[config.mk]
export PLATFORM = asap7
export DESIGN_NAME = csr_file
export DESIGN_NICKNAME = d
export VERILOG_FILES = /design/src/rtl/csr_file.sv
export SDC_FILE = /design/constraint.sdc
export NUM_CORES = 1
export LEC_CHECK = 0
export ABC_AREA = 1
export BUFFER_PORTS_ARGS = -buffer_cell BUFx2_ASAP7_75t_R
export CELL_PAD_IN_SITES_DETAIL_PLACEMENT = 0
export CELL_PAD_IN_SITES_GLOBAL_PLACEMENT = 2
export CORE_MARGIN = 1
export CORE_UTILIZATION = 44
export CORNER = TC
export CTS_BUF_LIST = BUFx8_ASAP7_75t_R
export DETAILED_ROUTE_END_ITERATION = 12
export PLACE_DENSITY = 0.9
export SLEW_MARGIN = 20
export SYNTH_ARGS = -nofsm -noshare
export SYNTH_HDL_FRONTEND = slang
export SYNTH_SLANG_ARGS = --single-unit
[constraint.sdc]
# times in ps, capacitances in fF
create_clock -name clk_i -period 740 [get_ports clk_i]
set_input_delay 111 -clock clk_i [delete_from_list [all_inputs] [get_ports clk_i]]
set_output_delay 111 -clock clk_i [all_outputs]
set_load 2 [all_outputs]
[src/rtl/csr_file.sv]
// Machine-mode CSR file for a single-hart RV32 core: trap/mret bookkeeping,
// interrupt enable and pending logic, and the 64-bit cycle/instret counters.
module csr_file (
  input  logic        clk_i,
  input  logic        rst_n_i,
  input  logic [11:0] csr_addr_i,
  input  logic        csr_re_i,
  output logic [31:0] csr_rdata_o,
  input  logic        csr_we_i,
  input  logic [31:0] csr_wdata_i,
  output logic        csr_illegal_o,
  input  logic        ecall_i,
  input  logic        ebreak_i,
  input  logic        mret_i,
  input  logic        irq_take_i,
  input  logic [31:0] pc_i,
  input  logic        retire_i,
  input  logic        irq_timer_i,
  output logic        irq_pending_o,
  output logic [31:0] trap_vec_o,
  output logic [31:0] mepc_o
);

  localparam int DATA_W = 32;

  localparam logic [11:0] A_MSTATUS   = 12'h300;
  localparam logic [11:0] A_MISA      = 12'h301;
  localparam logic [11:0] A_MIE       = 12'h304;
  localparam logic [11:0] A_MTVEC     = 12'h305;
  localparam logic [11:0] A_MSCRATCH  = 12'h340;
  localparam logic [11:0] A_MEPC      = 12'h341;
  localparam logic [11:0] A_MCAUSE    = 12'h342;
  localparam logic [11:0] A_MIP       = 12'h344;
  localparam logic [11:0] A_MCYCLE    = 12'hB00;
  localparam logic [11:0] A_MCYCLEH   = 12'hB80;
  localparam logic [11:0] A_MINSTRET  = 12'hB02;
  localparam logic [11:0] A_MINSTRETH = 12'hB82;
  localparam logic [11:0] A_CYCLE     = 12'hC00;
  localparam logic [11:0] A_CYCLEH    = 12'hC80;
  localparam logic [11:0] A_INSTRET   = 12'hC02;
  localparam logic [11:0] A_INSTRETH  = 12'hC82;
  localparam logic [11:0] A_MHARTID   = 12'hF14;

  localparam logic [DATA_W-1:0] ALIGN_MASK = 32'hFFFF_FFFC;

  logic              mstatus_mie;
  logic              mstatus_mpie;
  logic              mie_mtie;
  logic [DATA_W-1:0] mtvec;
  logic [DATA_W-1:0] mscratch;
  logic [DATA_W-1:0] mepc;
  logic [DATA_W-1:0] mcause;
  logic [63:0]       mcycle;
  logic [63:0]       minstret;

  logic              implemented;
  logic [DATA_W-1:0] rdata_raw;
  logic              illegal;
  logic              wr_en;
  logic              trap;
  logic [DATA_W-1:0] trap_cause;

  // Address decode: read mux plus implemented-address flag.
  always_comb begin
    implemented = 1'b1;
    rdata_raw   = '0;
    case (csr_addr_i)
      A_MSTATUS:   rdata_raw = {19'b0, 2'b11, 3'b0, mstatus_mpie, 3'b0, mstatus_mie, 3'b0};
      A_MISA:      rdata_raw = 32'h4000_0100;
      A_MIE:       rdata_raw = {24'b0, mie_mtie, 7'b0};
      A_MTVEC:     rdata_raw = mtvec;
      A_MSCRATCH:  rdata_raw = mscratch;
      A_MEPC:      rdata_raw = mepc;
      A_MCAUSE:    rdata_raw = mcause;
      A_MIP:       rdata_raw = {24'b0, irq_timer_i, 7'b0};
      A_MCYCLE,
      A_CYCLE:     rdata_raw = mcycle[31:0];
      A_MCYCLEH,
      A_CYCLEH:    rdata_raw = mcycle[63:32];
      A_MINSTRET,
      A_INSTRET:   rdata_raw = minstret[31:0];
      A_MINSTRETH,
      A_INSTRETH:  rdata_raw = minstret[63:32];
      A_MHARTID:   rdata_raw = '0;
      default:     implemented = 1'b0;
    endcase
  end

  // Access legality, gated read data and trap source selection.
  always_comb begin
    // The top address bits 2'b11 mark the read-only CSR space.
    illegal    = (csr_re_i | csr_we_i) &
                 (~implemented | (csr_we_i & (csr_addr_i[11:10] == 2'b11)));
    wr_en      = csr_we_i & ~illegal;
    trap       = irq_take_i | ecall_i | ebreak_i;
    if (irq_take_i)   trap_cause = 32'h8000_0007;
    else if (ecall_i) trap_cause = 32'd11;
    else              trap_cause = 32'd3;
  end

  assign csr_illegal_o = illegal;
  assign csr_rdata_o   = illegal ? '0 : rdata_raw;
  assign irq_pending_o = mstatus_mie & mie_mtie & irq_timer_i;
  assign trap_vec_o    = mtvec & ALIGN_MASK;
  assign mepc_o        = mepc;

  // mstatus interrupt-enable stack: trap entry beats mret beats a CSR write.
  always_ff @(posedge clk_i or negedge rst_n_i) begin
    if (!rst_n_i) begin
      mstatus_mie  <= 1'b0;
      mstatus_mpie <= 1'b0;
    end else if (trap) begin
      mstatus_mpie <= mstatus_mie;
      mstatus_mie  <= 1'b0;
    end else if (mret_i) begin
      mstatus_mie  <= mstatus_mpie;
      mstatus_mpie <= 1'b1;
    end else if (wr_en && csr_addr_i == A_MSTATUS) begin
      mstatus_mie  <= csr_wdata_i[3];
      mstatus_mpie <= csr_wdata_i[7];
    end
  end

  // mepc/mcause: trap entry overrides a software write in the same cycle.
  always_ff @(posedge clk_i or negedge rst_n_i) begin
    if (!rst_n_i) begin
      mepc   <= '0;
      mcause <= '0;
    end else if (trap) begin
      mepc   <= pc_i & ALIGN_MASK;
      mcause <= trap_cause;
    end else if (wr_en) begin
      if (csr_addr_i == A_MEPC)   mepc   <= csr_wdata_i & ALIGN_MASK;
      if (csr_addr_i == A_MCAUSE) mcause <= csr_wdata_i;
    end
  end

  // Plain software-written registers, unaffected by traps.
  always_ff @(posedge clk_i or negedge rst_n_i) begin
    if (!rst_n_i) begin
      mie_mtie <= 1'b0;
      mtvec    <= '0;
      mscratch <= '0;
    end else if (wr_en) begin
      if (csr_addr_i == A_MIE)      mie_mtie <= csr_wdata_i[7];
      if (csr_addr_i == A_MTVEC)    mtvec    <= csr_wdata_i & ALIGN_MASK;
      if (csr_addr_i == A_MSCRATCH) mscratch <= csr_wdata_i;
    end
  end

  // Cycle counter: a half-write loads that half only and skips this increment.
  always_ff @(posedge clk_i or negedge rst_n_i) begin
    if (!rst_n_i)                                 mcycle        <= '0;
    else if (wr_en && csr_addr_i == A_MCYCLE)     mcycle[31:0]  <= csr_wdata_i;
    else if (wr_en && csr_addr_i == A_MCYCLEH)    mcycle[63:32] <= csr_wdata_i;
    else                                          mcycle        <= mcycle + 64'd1;
  end

  // Retired-instruction counter, same write semantics as the cycle counter.
  always_ff @(posedge clk_i or negedge rst_n_i) begin
    if (!rst_n_i)                                 minstret        <= '0;
    else if (wr_en && csr_addr_i == A_MINSTRET)   minstret[31:0]  <= csr_wdata_i;
    else if (wr_en && csr_addr_i == A_MINSTRETH)  minstret[63:32] <= csr_wdata_i;
    else if (retire_i)                            minstret        <= minstret + 64'd1;
  end

endmodule

==> Implementation_results.wiki, run 1 <==
{| class="wikitable"
! Metric !! Value
|-
| Endpoint required time on the critical path || 629 ps
|-
| Count of hold buffers inserted by post-cts repair || 0
|-
| Number of instances in the synthesized netlist || 2420
|-
| Vias per Instance || 7.83
|-
| Overall die width || 28 um
|-
| Delay-heaviest family, CP || buffers and inverters
|-
| Multi-input gate area || 178 um^2
|-
| Sequential cell area in the final layout || 96.7 um^2
|-
| Overall die height || 28 um
|-
| GRT Util Overall || 0.142
|-
| Post-layout min period || 619 ps
|-
| ANT nets after route || 0
|-
| Category of the worst setup path capture point || output pin
|-
| Worst slew pin tran || 252 ps
|-
| Crit-path slowest cell || AO22x1
|-
| Total Routed Length || 9490 um
|-
| Result of the run || finished, final reports clean
|-
| Yosys warning count || 1
|-
| H-tree depth || 2
|-
| Starting Density || 0.442
|-
| Register area share after synthesis || 0.325
|-
| Worst voltage drop across the vdd grid || 1160 uV
|-
| Gates resized, CTS repair || 0
|-
| Slew margin rel. || 0.213
|-
| Initial DRC count || 461
|-
| Global-route wire length before repair || 13500 um
|-
| Share of final-layout standard cells stronger than drive strength 1 || 0.159
|-
| Clock latency on the worst-skew pair || 87 ps
|-
| Placed cell area || 324 um^2
|-
| Cell types with the largest area share after synthesis || DFFASRHQNx1, NOR2x1, OAI21x1, NAND2x1, XOR2x2
|-
| Portion of synthesized cell area occupied by the leading cell type || 0.325
|-
| Fill cell total of the finished layout || 3705
|-
| Worst setup slack before clock tree synthesis || 109 ps
|-
| Top library cells by usage in the layout, fill and taps aside || NOR2x1, NAND2x1, INVx1, OAI21x1
|-
| HPWL after detailed placement || 7030 um
|-
| Clock transition at the register clock pins on the worst setup and hold paths after CTS || 14 ps
|-
| TritonCTS clock tree || built
|-
| GRT overflow || 0
|-
| Overall die area || 784 um^2
|-
| CTS Buffer Depth || 3
|-
| Final cell utilization of the core || 0.496
|-
| Slack of the worst reg-to-reg path || 268 ps
|-
| Crit path DAT || 508 ps
|-
| Setup-failing EPs final || 0
|-
| Final worst-path setup slack || 121 ps
|-
| Setup Skew || 5.99 ps
|-
| Cell Count Post-Placement || 3017
|-
| Flop and latch count out of synthesis || 255
|-
| Pin count of the biggest net entering global routing || 105
|-
| Number of diodes added for antenna fixing || 0
|-
| Final worst path period share || 0.836
|-
| Rows || 96
|-
| Area of the core || 673 um^2
|-
| Critical path fanouts, max || 19
|-
| Number of clock sinks || 255
|-
| Synthesis-to-layout area growth || 12.3%
|-
| Final RePlAce weighted congestion || 0.609
|-
| Total count of hold-check failures in the final report || 0
|-
| Post-route non-filler standard cell count || 3083
|-
| Maximum Capacitance Violations || 0
|-
| Count of buffering cells on the critical path with inverters included || 4
|-
| DRC errors left || 0
|-
| Post-synthesis cell area || 297 um^2
|-
| Count of cell types in the netlist || 35
|-
| Power per standard cell area || 3000 mW/mm^2
|-
| Cell at the root of the clock tree || BUFx8
|-
| Leakage || 257 nW
|-
| Most used flip-flop cell after synthesis || DFFASRHQNx1
|-
| Vias in the first global route || 20540
|-
| Type of the worst min-delay path || in -> async
|-
| Synth Area per Inst || 0.123 um^2
|-
| Crit path largest cell delay || 66 ps
|-
| Worst path cell trace || BUFx2 -> AND2x2 -> AO22x1 -> NAND2x1 -> INVx1 -> BUFx6f -> AOI22x1 -> AND4x1 -> NOR2x1 -> BUFx2
|-
| Post-synth top area cell || DFFASRHQNx1
|-
| Number of primary I/O pins || 184
|-
| Pre-Repair DR Iteration Count || 4
|-
| Clock buffers created by TritonCTS || 37
|-
| Startpoint type of the worst setup path || primary input
|-
| Most common cell type on the critical path || BUFx2
|-
| Crit Path Category || in -> out
|-
| Max Clk Rate || 1620 MHz
|-
| Final-stage net count || 2902
|-
| Via count || 24131
|-
| Max-slew violation total from the final report || 0
|-
| Commonest non-fill, non-tap cell in the layout || NOR2x1
|-
| Quantity of I/O buffers inserted on ports || 177
|-
| Total Negative Setup Slacks || 0 ps
|-
| Post-layout instance area || 334 um^2
|-
| Proportion of register bits with asynchronous set or reset after synthesis || 1.00
|-
| Average detailed-routed wire length per instance || 3.08 um
|-
| # Post-CTS Setup Buffers || 0
|-
| Unrepaired setup endpoints after global routing || false
|}
[state kept, by name, indices dropped and copies added, names as in the netlist]
signal	flops
mscratch	32
mie_mtie	1
mstatus_mpie	1
mtvec	30
mepc_o	30
mcycle	64
minstret	64
mcause	32
mstatus_mie	1
[cells by family after synthesis]
kind of cell | count (synthesis) | synth area share
AO/OA/AOI/OAI | 568 | 0.219
flip-flops | 255 | 0.325
XOR/XNOR | 90 | 0.0485
buffers and inverters | 435 | 0.0775
other | 2 | 0.000294
AND/OR/NAND/NOR | 1070 | 0.330
[cell usage after synthesis, types with 15 or more instances]
cell and number:
NOR2x1 541, NAND2x1 343, INVx1 312, OAI21x1 274
DFFASRHQNx1 255, AO21x1 123, BUFx2 103, XOR2x2 88
AOI22x1 54, AND3x1 47, AOI21x1 39, AND2x2 29
NAND3x1 29, OA21x2 28, AND4x1 24, NOR3x1 16
BUFx3 15
[report_power, final]
group | leakage, nW | internal, mW | switching [mW]
Combinational | 203 | 0.0878 | 0.157
Sequential | 40.8 | 0.317 | 0.0364
Clock | 12.7 | 0.236 | 0.168
[area by class of cell]
cell class / instances / area share
clock inverters: 14 / 0.00218
flip-flops and latches: 255 / 0.289
inverters: 313 / 0.0411
multi-input cells: 1728 / 0.532
tie cells: 259 / 0.0339
well taps: 241 / 0.0210
clock buffers: 51 / 0.0267
repair buffers: 222 / 0.0540
[stage by stage]
stage | hold slack [ps] | power [mW]
6_report | 32.0 | 1.00
5_1_grt | 26.6 | 1.03
4_1_cts | 42.8 | 0.999
3_5_place_dp | 56.6 | 0.600
3_3_place_gp | 55.8 | 0.597
2_1_floorplan | 54.1 | 0.545
[metal layers]
layer / up-vias / wire length [um] / track usage
M1: 8294 / - / -
M2: 13609 / 3480 / 0.344
M3: 2019 / 4600 / 0.287
M4: 209 / 1170 / 0.0355
M5: 0 / 243 / 0.0251
M6: 0 / 0 / 0
M7: - / 0 / 0
[final timing paths]
kind                                       from         endpoint  cells past startpoint
worst max register to register      minstret[0]     minstret[59]                     11
worst min-delay path                    rst_n_i        mtvec[28]                      1
worst max-delay path              csr_addr_i[9]  csr_rdata_o[20]                     10
max in group asynchronous               rst_n_i       mcause[18]                      3
worst min register to register      mstatus_mie      mstatus_mie                      1
min in group clk_i              csr_wdata_i[15]        mtvec[15]                      2
Note: power is estimated with default switching activity, not from simulation.
==> inputs of run 2 (changes only) <==
--- a/config.mk
+++ b/config.mk
@@ -5,16 +5,16 @@
 export SDC_FILE = /design/constraint.sdc
 export NUM_CORES = 1
 export LEC_CHECK = 0
-export ABC_AREA = 1
+export ABC_AREA = 0
 export BUFFER_PORTS_ARGS = -buffer_cell BUFx2_ASAP7_75t_R
 export CELL_PAD_IN_SITES_DETAIL_PLACEMENT = 0
 export CELL_PAD_IN_SITES_GLOBAL_PLACEMENT = 2
 export CORE_MARGIN = 1
-export CORE_UTILIZATION = 44
+export CORE_UTILIZATION = 37
 export CORNER = TC
 export CTS_BUF_LIST = BUFx8_ASAP7_75t_R
 export DETAILED_ROUTE_END_ITERATION = 12
-export PLACE_DENSITY = 0.9
+export PLACE_DENSITY = 0.8
 export SLEW_MARGIN = 20
 export SYNTH_ARGS = -nofsm -noshare
 export SYNTH_HDL_FRONTEND = slang
==> constraint.sdc (replaced) <==
# times in ps, capacitances in fF
create_clock -name clk_i -period 550 [get_ports clk_i]
set_input_delay 82.5 -clock clk_i [delete_from_list [all_inputs] [get_ports clk_i]]
set_output_delay 82.5 -clock clk_i [all_outputs]
set_load 2 [all_outputs]
==> run 2 against run 1 <==
Sequential share of layout area is 5.6 points higher. Global-route usage is 2.2 points lower. Die area is 1.7% lower. Routed wire length is 16% lower. Total power is 13% higher. Highest routed layer unchanged. Non-clock buffer count is 13 higher. Flip-flop and latch count stayed put. First-iteration DRC count is 38% higher. Utilization is 7.2 points lower. Design area is 16% lower. Register-to-register slack worse by 210 ps. Sequential power is 34% higher.
==> Implementation_results.wiki, run 2 <==
{| class="wikitable"
! Metric !! Value
|-
| Result of the run || finished, final reports clean
|-
| Routed length on M2 || 3070 um
|-
| GRT Util Overall || 0.120
|-
| Dominant cell by count in the synthesized netlist || DFFASRHQNx1
|-
| Number of diodes added for antenna fixing || 0
|-
| Post-synthesis cell area || 245 um^2
|-
| Routed wire length on M3 || 3660 um
|-
| Category of the worst setup path capture point || output pin
|-
| Crit Path Category || in -> out
|-
| Crit path DAT || 420 ps
|-
| Overall die area || 770 um^2
|-
| Global-route wire length before repair || 11300 um
|-
| Total count of hold-check failures in the final report || 0
|-
| Synth Area per Inst || 0.135 um^2
|-
| Register area share after synthesis || 0.394
|-
| HPWL after detailed placement || 5700 um
|-
| Post-route non-filler standard cell count || 2443
|-
| Clock network fraction of total power || 0.454
|-
| Most used flip-flop cell after synthesis || DFFASRHQNx1
|-
| Via count || 20945
|-
| Top library cells by usage in the layout, fill and taps aside || DFFASRHQNx1, TIEHIx1, BUFx2, AO21x1, INVx1
|-
| DRC errors left || 0
|-
| Share of final-layout standard cells stronger than drive strength 1 || 0.289
|-
| Rows || 95
|-
| Cell Count Post-Placement || 2377
|-
| Total internal power || 788 uW
|-
| Post-layout instance area || 280 um^2
|-
| Clock transition at the register clock pins on the worst setup and hold paths after CTS || 15 ps
|-
| Cell at the root of the clock tree || BUFx8
|-
| Post-synth top area cell || DFFASRHQNx1
|-
| Worst voltage drop across the vdd grid || 1440 uV
|-
| Clock latency on the worst-skew pair || 85 ps
|-
| Slew margin rel. || 0.391
|-
| Final RePlAce weighted congestion || 0.610
|-
| Gates resized, CTS repair || 0
|-
| Endpoint required time on the critical path || 468 ps
|-
| Count of cell types in the netlist || 36
|-
| Most frequent cells after synthesis || DFFASRHQNx1, AO21x1, BUFx2
|-
| Vias per Instance || 8.57
|-
| Cell types with the largest area share after synthesis || DFFASRHQNx1, AO21x1, BUFx2, OR3x1, OA21x2
|-
| Overall die width || 27.8 um
|-
| GRT overflow || 0
|-
| Proportion of register bits with asynchronous set or reset after synthesis || 1.00
|-
| Portion of synthesized cell area occupied by the leading cell type || 0.394
|-
| Pin count of the biggest net entering global routing || 106
|-
| Pre-Repair DR Iteration Count || 6
|-
| Vias in the first global route || 17716
|-
| TritonCTS clock tree || built
|-
| Setup-failing EPs final || 0
|-
| CTS Buffer Depth || 3
|-
| Power per standard cell area || 4050 mW/mm^2
|-
| ANT nets after route || 0
|-
| Area of the core || 659 um^2
|-
| Count of buffering cells on the critical path with inverters included || 3
|-
| Starting Density || 0.372
|-
| Placed cell area || 270 um^2
|-
| Number of instances in the synthesized netlist || 1818
|-
| Crit path largest cell delay || 62 ps
|-
| Part of the total power dissipated in combinational logic || 0.129
|-
| Final-stage net count || 2264
|-
| Overall die height || 27.8 um
|-
| Worst path cell trace || BUFx2 -> OR4x1 -> OR3x1 -> AO211x2 -> AND5x1 -> AO32x2 -> BUFx6f -> NOR2x1 -> BUFx2
|-
| Number of clock sinks || 255
|-
| Clock buffers created by TritonCTS || 35
|-
| Maximum Capacitance Violations || 0
|-
| Yosys warning count || 1
|-
| Quantity of I/O buffers inserted on ports || 177
|-
| Biggest regs || mcycle: 64 flops, minstret: 64 flops
|-
| Most common cell type on the critical path || BUFx2
|-
| Total Routed Length || 7940 um
|-
| Proportion of total power due to net switching || 0.305
|-
| Routed length on M4 || 1020 um
|-
| Type of the worst min-delay path || in -> async
|-
| Total Negative Setup Slacks || 0 ps
|-
| Flop and latch count out of synthesis || 255
|-
| Fill cell total of the finished layout || 3419
|-
| H-tree depth || 2
|-
| Number of primary I/O pins || 184
|-
| Unrepaired setup endpoints after global routing || false
|-
| Synthesis-to-layout area growth || 14.0%
|-
| Max Clk Rate || 1990 MHz
|-
| Sum of internal, switching and leakage power || 1.13 mW
|-
| Startpoint type of the worst setup path || primary input
|-
| Average detailed-routed wire length per instance || 3.25 um
|-
| Initial DRC count || 635
|-
| Net switching power figure || 345 uW
|-
| Final worst path period share || 0.914
|-
| Setup Skew || 6.20 ps
|-
| Leakage || 242 nW
|-
| Crit-path slowest cell || AO32x2
|-
| Share of total power in sequential cells || 0.418
|-
| Critical path fanouts, max || 13
|-
| Max-slew violation total from the final report || 0
|-
| Worst slew pin tran || 195 ps
|-
| Post-layout min period || 502 ps
|-
| Delay-heaviest family, CP || simple AND/OR/NAND/NOR gates
|}
run 2: timing repair:
action / CTS / global route
setup endpoints to repair: 0 / 0
hold endpoints to repair: 0 / 12
setup buffers: 0 / 0
hold buffers: 0 / 1
run 2: through the flow:
stage | hold slack (ps) | util | setup slack (ps)
finish | 15.3 | 0.424 | 47.6
global route | 10.6 | 0.424 | 38.4
CTS | 12.6 | 0.424 | 52.1
detailed placement | 59.4 | 0.410 | 53.4
global placement | 59.2 | 0.410 | 54.9
floorplan | 57.3 | - | 91.2
run 2: cell type report:
| class | instances | area, um^2 | share of cell area |
|---|---|---|---|
| sequential | 255 | 96.7 | 0.345 |
| inverter | 155 | 6.78 | 0.0242 |
| timing repair buffer | 235 | 19.5 | 0.0698 |
| tap | 238 | 6.94 | 0.0248 |
| clock inverter | 17 | 0.889 | 0.00318 |
| clock buffer | 47 | 8.22 | 0.0294 |
| multi-input combinational | 1237 | 130 | 0.463 |
| tie | 259 | 11.3 | 0.0405 |
run 2: worst reg2reg max path: stages, from the launching register on:
cell and delay [ps]:
DFFASRHQNx1 85, OR5x1 71, OR5x1 60, BUFx3 34, OR4x1 74, OR2x2 51, OR5x1 53, NAND3x1 20
OA21x2 26
run 2: routing by layer:
metal | part of all wire | global-route usage | vias to the layer above
M2 | 0.39 | 0.300 | 11973
M3 | 0.46 | 0.230 | 1668
M4 | 0.13 | 0.0377 | 188
M1 | - | - | 7116
M5 | 0.023 | 0.0201 | 0
M7 | 0 | 0 | -
M6 | 0 | 0 | 0
run 2: cells by family after synthesis:
| group | after synthesis | share of synthesized area |
|---|---|---|
| simple gates | 611 | 0.230 |
| xor+xnor | 4 | 0.00267 |
| other cells | 2 | 0.000356 |
| flops | 255 | 0.394 |
| buf+inv | 324 | 0.0781 |
| compound gates | 622 | 0.295 |
run 2: power by group through the flow:
stage / Clock (mW) / Sequential [mW] / Combinational [mW]
3_5_place_dp: 0 / 0.482 / 0.144
2_1_floorplan: 0 / 0.471 / 0.0988
5_1_grt: 0.539 / 0.474 / 0.154
6_report: 0.514 / 0.473 / 0.146
3_3_place_gp: 0 / 0.481 / 0.143
4_1_cts: 0.518 / 0.472 / 0.144
run 2: worst paths after layout:
path                       depth (start not counted)           from               to  slack (ps)
max reg2reg                                        8    minstret[1]     minstret[41]          62
max in group asynchronous                          4        rst_n_i      minstret[4]         319
min in group clk_i                                 2        pc_i[5]        mepc_o[5]          18
max                                                9  csr_addr_i[6]  csr_rdata_o[23]          48
min reg2reg                                        1    mstatus_mie      mstatus_mie          60
min                                                2        rst_n_i       mcause[17]          15
==> inputs of run 3 (changes only) <==
--- a/config.mk
+++ b/config.mk
@@ -15,6 +15,7 @@
 export CTS_BUF_LIST = BUFx8_ASAP7_75t_R
 export DETAILED_ROUTE_END_ITERATION = 12
 export PLACE_DENSITY = 0.8
+export REMOVE_ABC_BUFFERS = 1
 export SLEW_MARGIN = 20
 export SYNTH_ARGS = -nofsm -noshare
 export SYNTH_HDL_FRONTEND = slang
==> run 3 against run 2 <==
Combinational power about the same. Critical path depth unchanged. Sequential power barely moved. Largest cell class unchanged. Routed wire length fell by 5.2%.
==> Implementation_results.wiki, run 3 (synthesis gave the netlist of run 2 again) <==
{| class="wikitable"
! Metric !! Value
|-
| Initial DRC count || 503
|-
| GRT Util Overall || 0.114
|-
| Count of hold buffers inserted by post-cts repair || 1
|-
| Max-slew violation total from the final report || 0
|-
| Placed cell area || 270 um^2
|-
| Endpoint required time on the critical path || 468 ps
|-
| Critical path fanouts, max || 17
|-
| Clock buffers created by TritonCTS || 36
|-
| Slew margin rel. || 0.0631
|-
| Overall die area || 770 um^2
|-
| Clock transition at the register clock pins on the worst setup and hold paths after CTS || 13 ps
|-
| Via count || 20823
|-
| Result of the run || finished, final reports clean
|-
| Biggest regs || mcycle: 64 flops, minstret: 64 flops
|-
| Top library cells by usage in the layout, fill and taps aside || DFFASRHQNx1, TIEHIx1, BUFx2, AO21x1, INVx1
|-
| Number of diodes added for antenna fixing || 0
|-
| Final cell utilization of the core || 0.423
|-
| Post-layout instance area || 279 um^2
|-
| TritonCTS clock tree || built
|-
| Quantity of I/O buffers inserted on ports || 177
|-
| Setup Skew || 6.44 ps
|-
| Power per standard cell area || 3930 mW/mm^2
|-
| Total count of hold-check failures in the final report || 0
|-
| Setup-failing EPs final || 0
|-
| Share of total power in sequential cells || 0.430
|-
| Global-route wire length before repair || 10900 um
|-
| Startpoint type of the worst setup path || primary input
|-
| Start point of the worst hold path || pc_i[10]
|-
| Overall die width || 27.8 um
|-
| Total internal power || 767 uW
|-
| Share of final-layout standard cells stronger than drive strength 1 || 0.289
|-
| Crit path DAT || 424 ps
|-
| Cell at the root of the clock tree || BUFx8
|-
| ANT nets after route || 0
|-
| Post-layout min period || 506 ps
|-
| Number of primary I/O pins || 184
|-
| Vias in the first global route || 18314
|-
| Leakage || 241 nW
|-
| Maximum Capacitance Violations || 0
|-
| Max Clk Rate || 1980 MHz
|-
| GRT overflow || 0
|-
| Average detailed-routed wire length per instance || 3.09 um
|-
| Type of the worst min-delay path || in -> reg
|-
| DRC errors left || 0
|-
| # Post-CTS Setup Buffers || 0
|-
| Net switching power figure || 329 uW
|-
| Final RePlAce weighted congestion || 0.587
|-
| CTS Buffer Depth || 3
|-
| Synthesis-to-layout area growth || 13.7%
|-
| Worst flop-to-flop path startpoint || minstret[1]
|-
| Launch point of the worst path || csr_addr_i[3]
|-
| Total Routed Length || 7530 um
|-
| Final worst path period share || 0.921
|-
| Part of the total power dissipated in combinational logic || 0.130
|-
| Gates resized, CTS repair || 0
|-
| Final-stage net count || 2267
|-
| H-tree depth || 2
|-
| Vias per Instance || 8.56
|-
| Proportion of total power due to net switching || 0.300
|-
| Clock network fraction of total power || 0.440
|-
| Unrepaired setup endpoints after global routing || false
|-
| Overall die height || 27.8 um
|-
| Starting Density || 0.372
|-
| Category of the worst setup path capture point || output pin
|-
| HPWL after detailed placement || 5160 um
|-
| Rows || 95
|-
| Pre-Repair DR Iteration Count || 4
|-
| Pin count of the biggest net entering global routing || 118
|-
| Area of the core || 659 um^2
|-
| Clock latency on the worst-skew pair || 85 ps
|-
| Worst slew pin tran || 300 ps
|-
| Number of clock sinks || 255
|-
| Worst voltage drop across the vdd grid || 1580 uV
|-
| Crit Path Category || in -> out
|}
-- run 3: changes by cell type in the layout (fill, tap and decap cells not counted), sizes merged --
cell,change
INV,-8
BUF,-1
-- run 3: routing by layer --
metal  track usage  up-vias  wire length [um]  part of all wire
M4          0.0244      182               734             0.098
M3           0.236     1510              3720              0.49
M1               -     7110                 -                 -
M6               0        0                 6           0.00080
M5          0.0209        2               205             0.027
M7               0        -                 0                 0
M2           0.273    12019              2860              0.38
-- run 3: power by group through the flow --
stage	logic [mW]	clock network (mW)	registers, mW
floorplan	0.0879	0	0.472
global placement	0.139	0	0.479
detailed placement	0.141	0	0.479
CTS	0.141	0.488	0.470
global route	0.151	0.507	0.472
finish	0.143	0.482	0.471
-- run 3: worst max-delay path, stage by stage --
cell     delay (ps)
BUFx2            23
OR4x1            49
OR4x1            46
AO211x2          44
AND5x1           35
AO32x2           40
BUFx3            35
NOR2x1           21
BUFx2            24
-- run 3: per-stage QoR --
step	hold WS [ps]	setup TNS (ps)	power (mW)	setup WS, ps	cells
2_1_floorplan	57.3	-4914	0.560	-100	1906
3_3_place_gp	60.0	0	0.618	49.0	2379
3_5_place_dp	60.3	0	0.620	47.6	2379
4_1_cts	14.2	0	1.10	46.0	2433
5_1_grt	13.2	0	1.13	33.9	2434
6_report	19.2	0	1.10	43.7	2434
-- run 3: final cells by class --
type / instances / area (um^2)
Multi-Input combinational cell: 1237 / 130
Fill cell: 3444 / 380
Timing Repair Buffer: 237 / 19.6
Clock inverter: 9 / 0.481
Tie cell: 259 / 11.3
Inverter: 155 / 6.78
Sequential cell: 255 / 96.7
Tap cell: 238 / 6.94
Clock buffer: 44 / 7.70
-- run 3: worst paths after layout --
check | endpoint | slack [ps] | cells past startpoint
setup / recovery | csr_rdata_o[18] | 44 | 9
hold / removal | mepc_o[10] | 19 | 2
setup reg to reg | minstret[57] | 52 | 7
hold reg to reg | mstatus_mie | 60 | 1
max in group asynchronous | mcause[9] | 359 | 4
min in group asynchronous | mepc_o[26] | 19 | 2
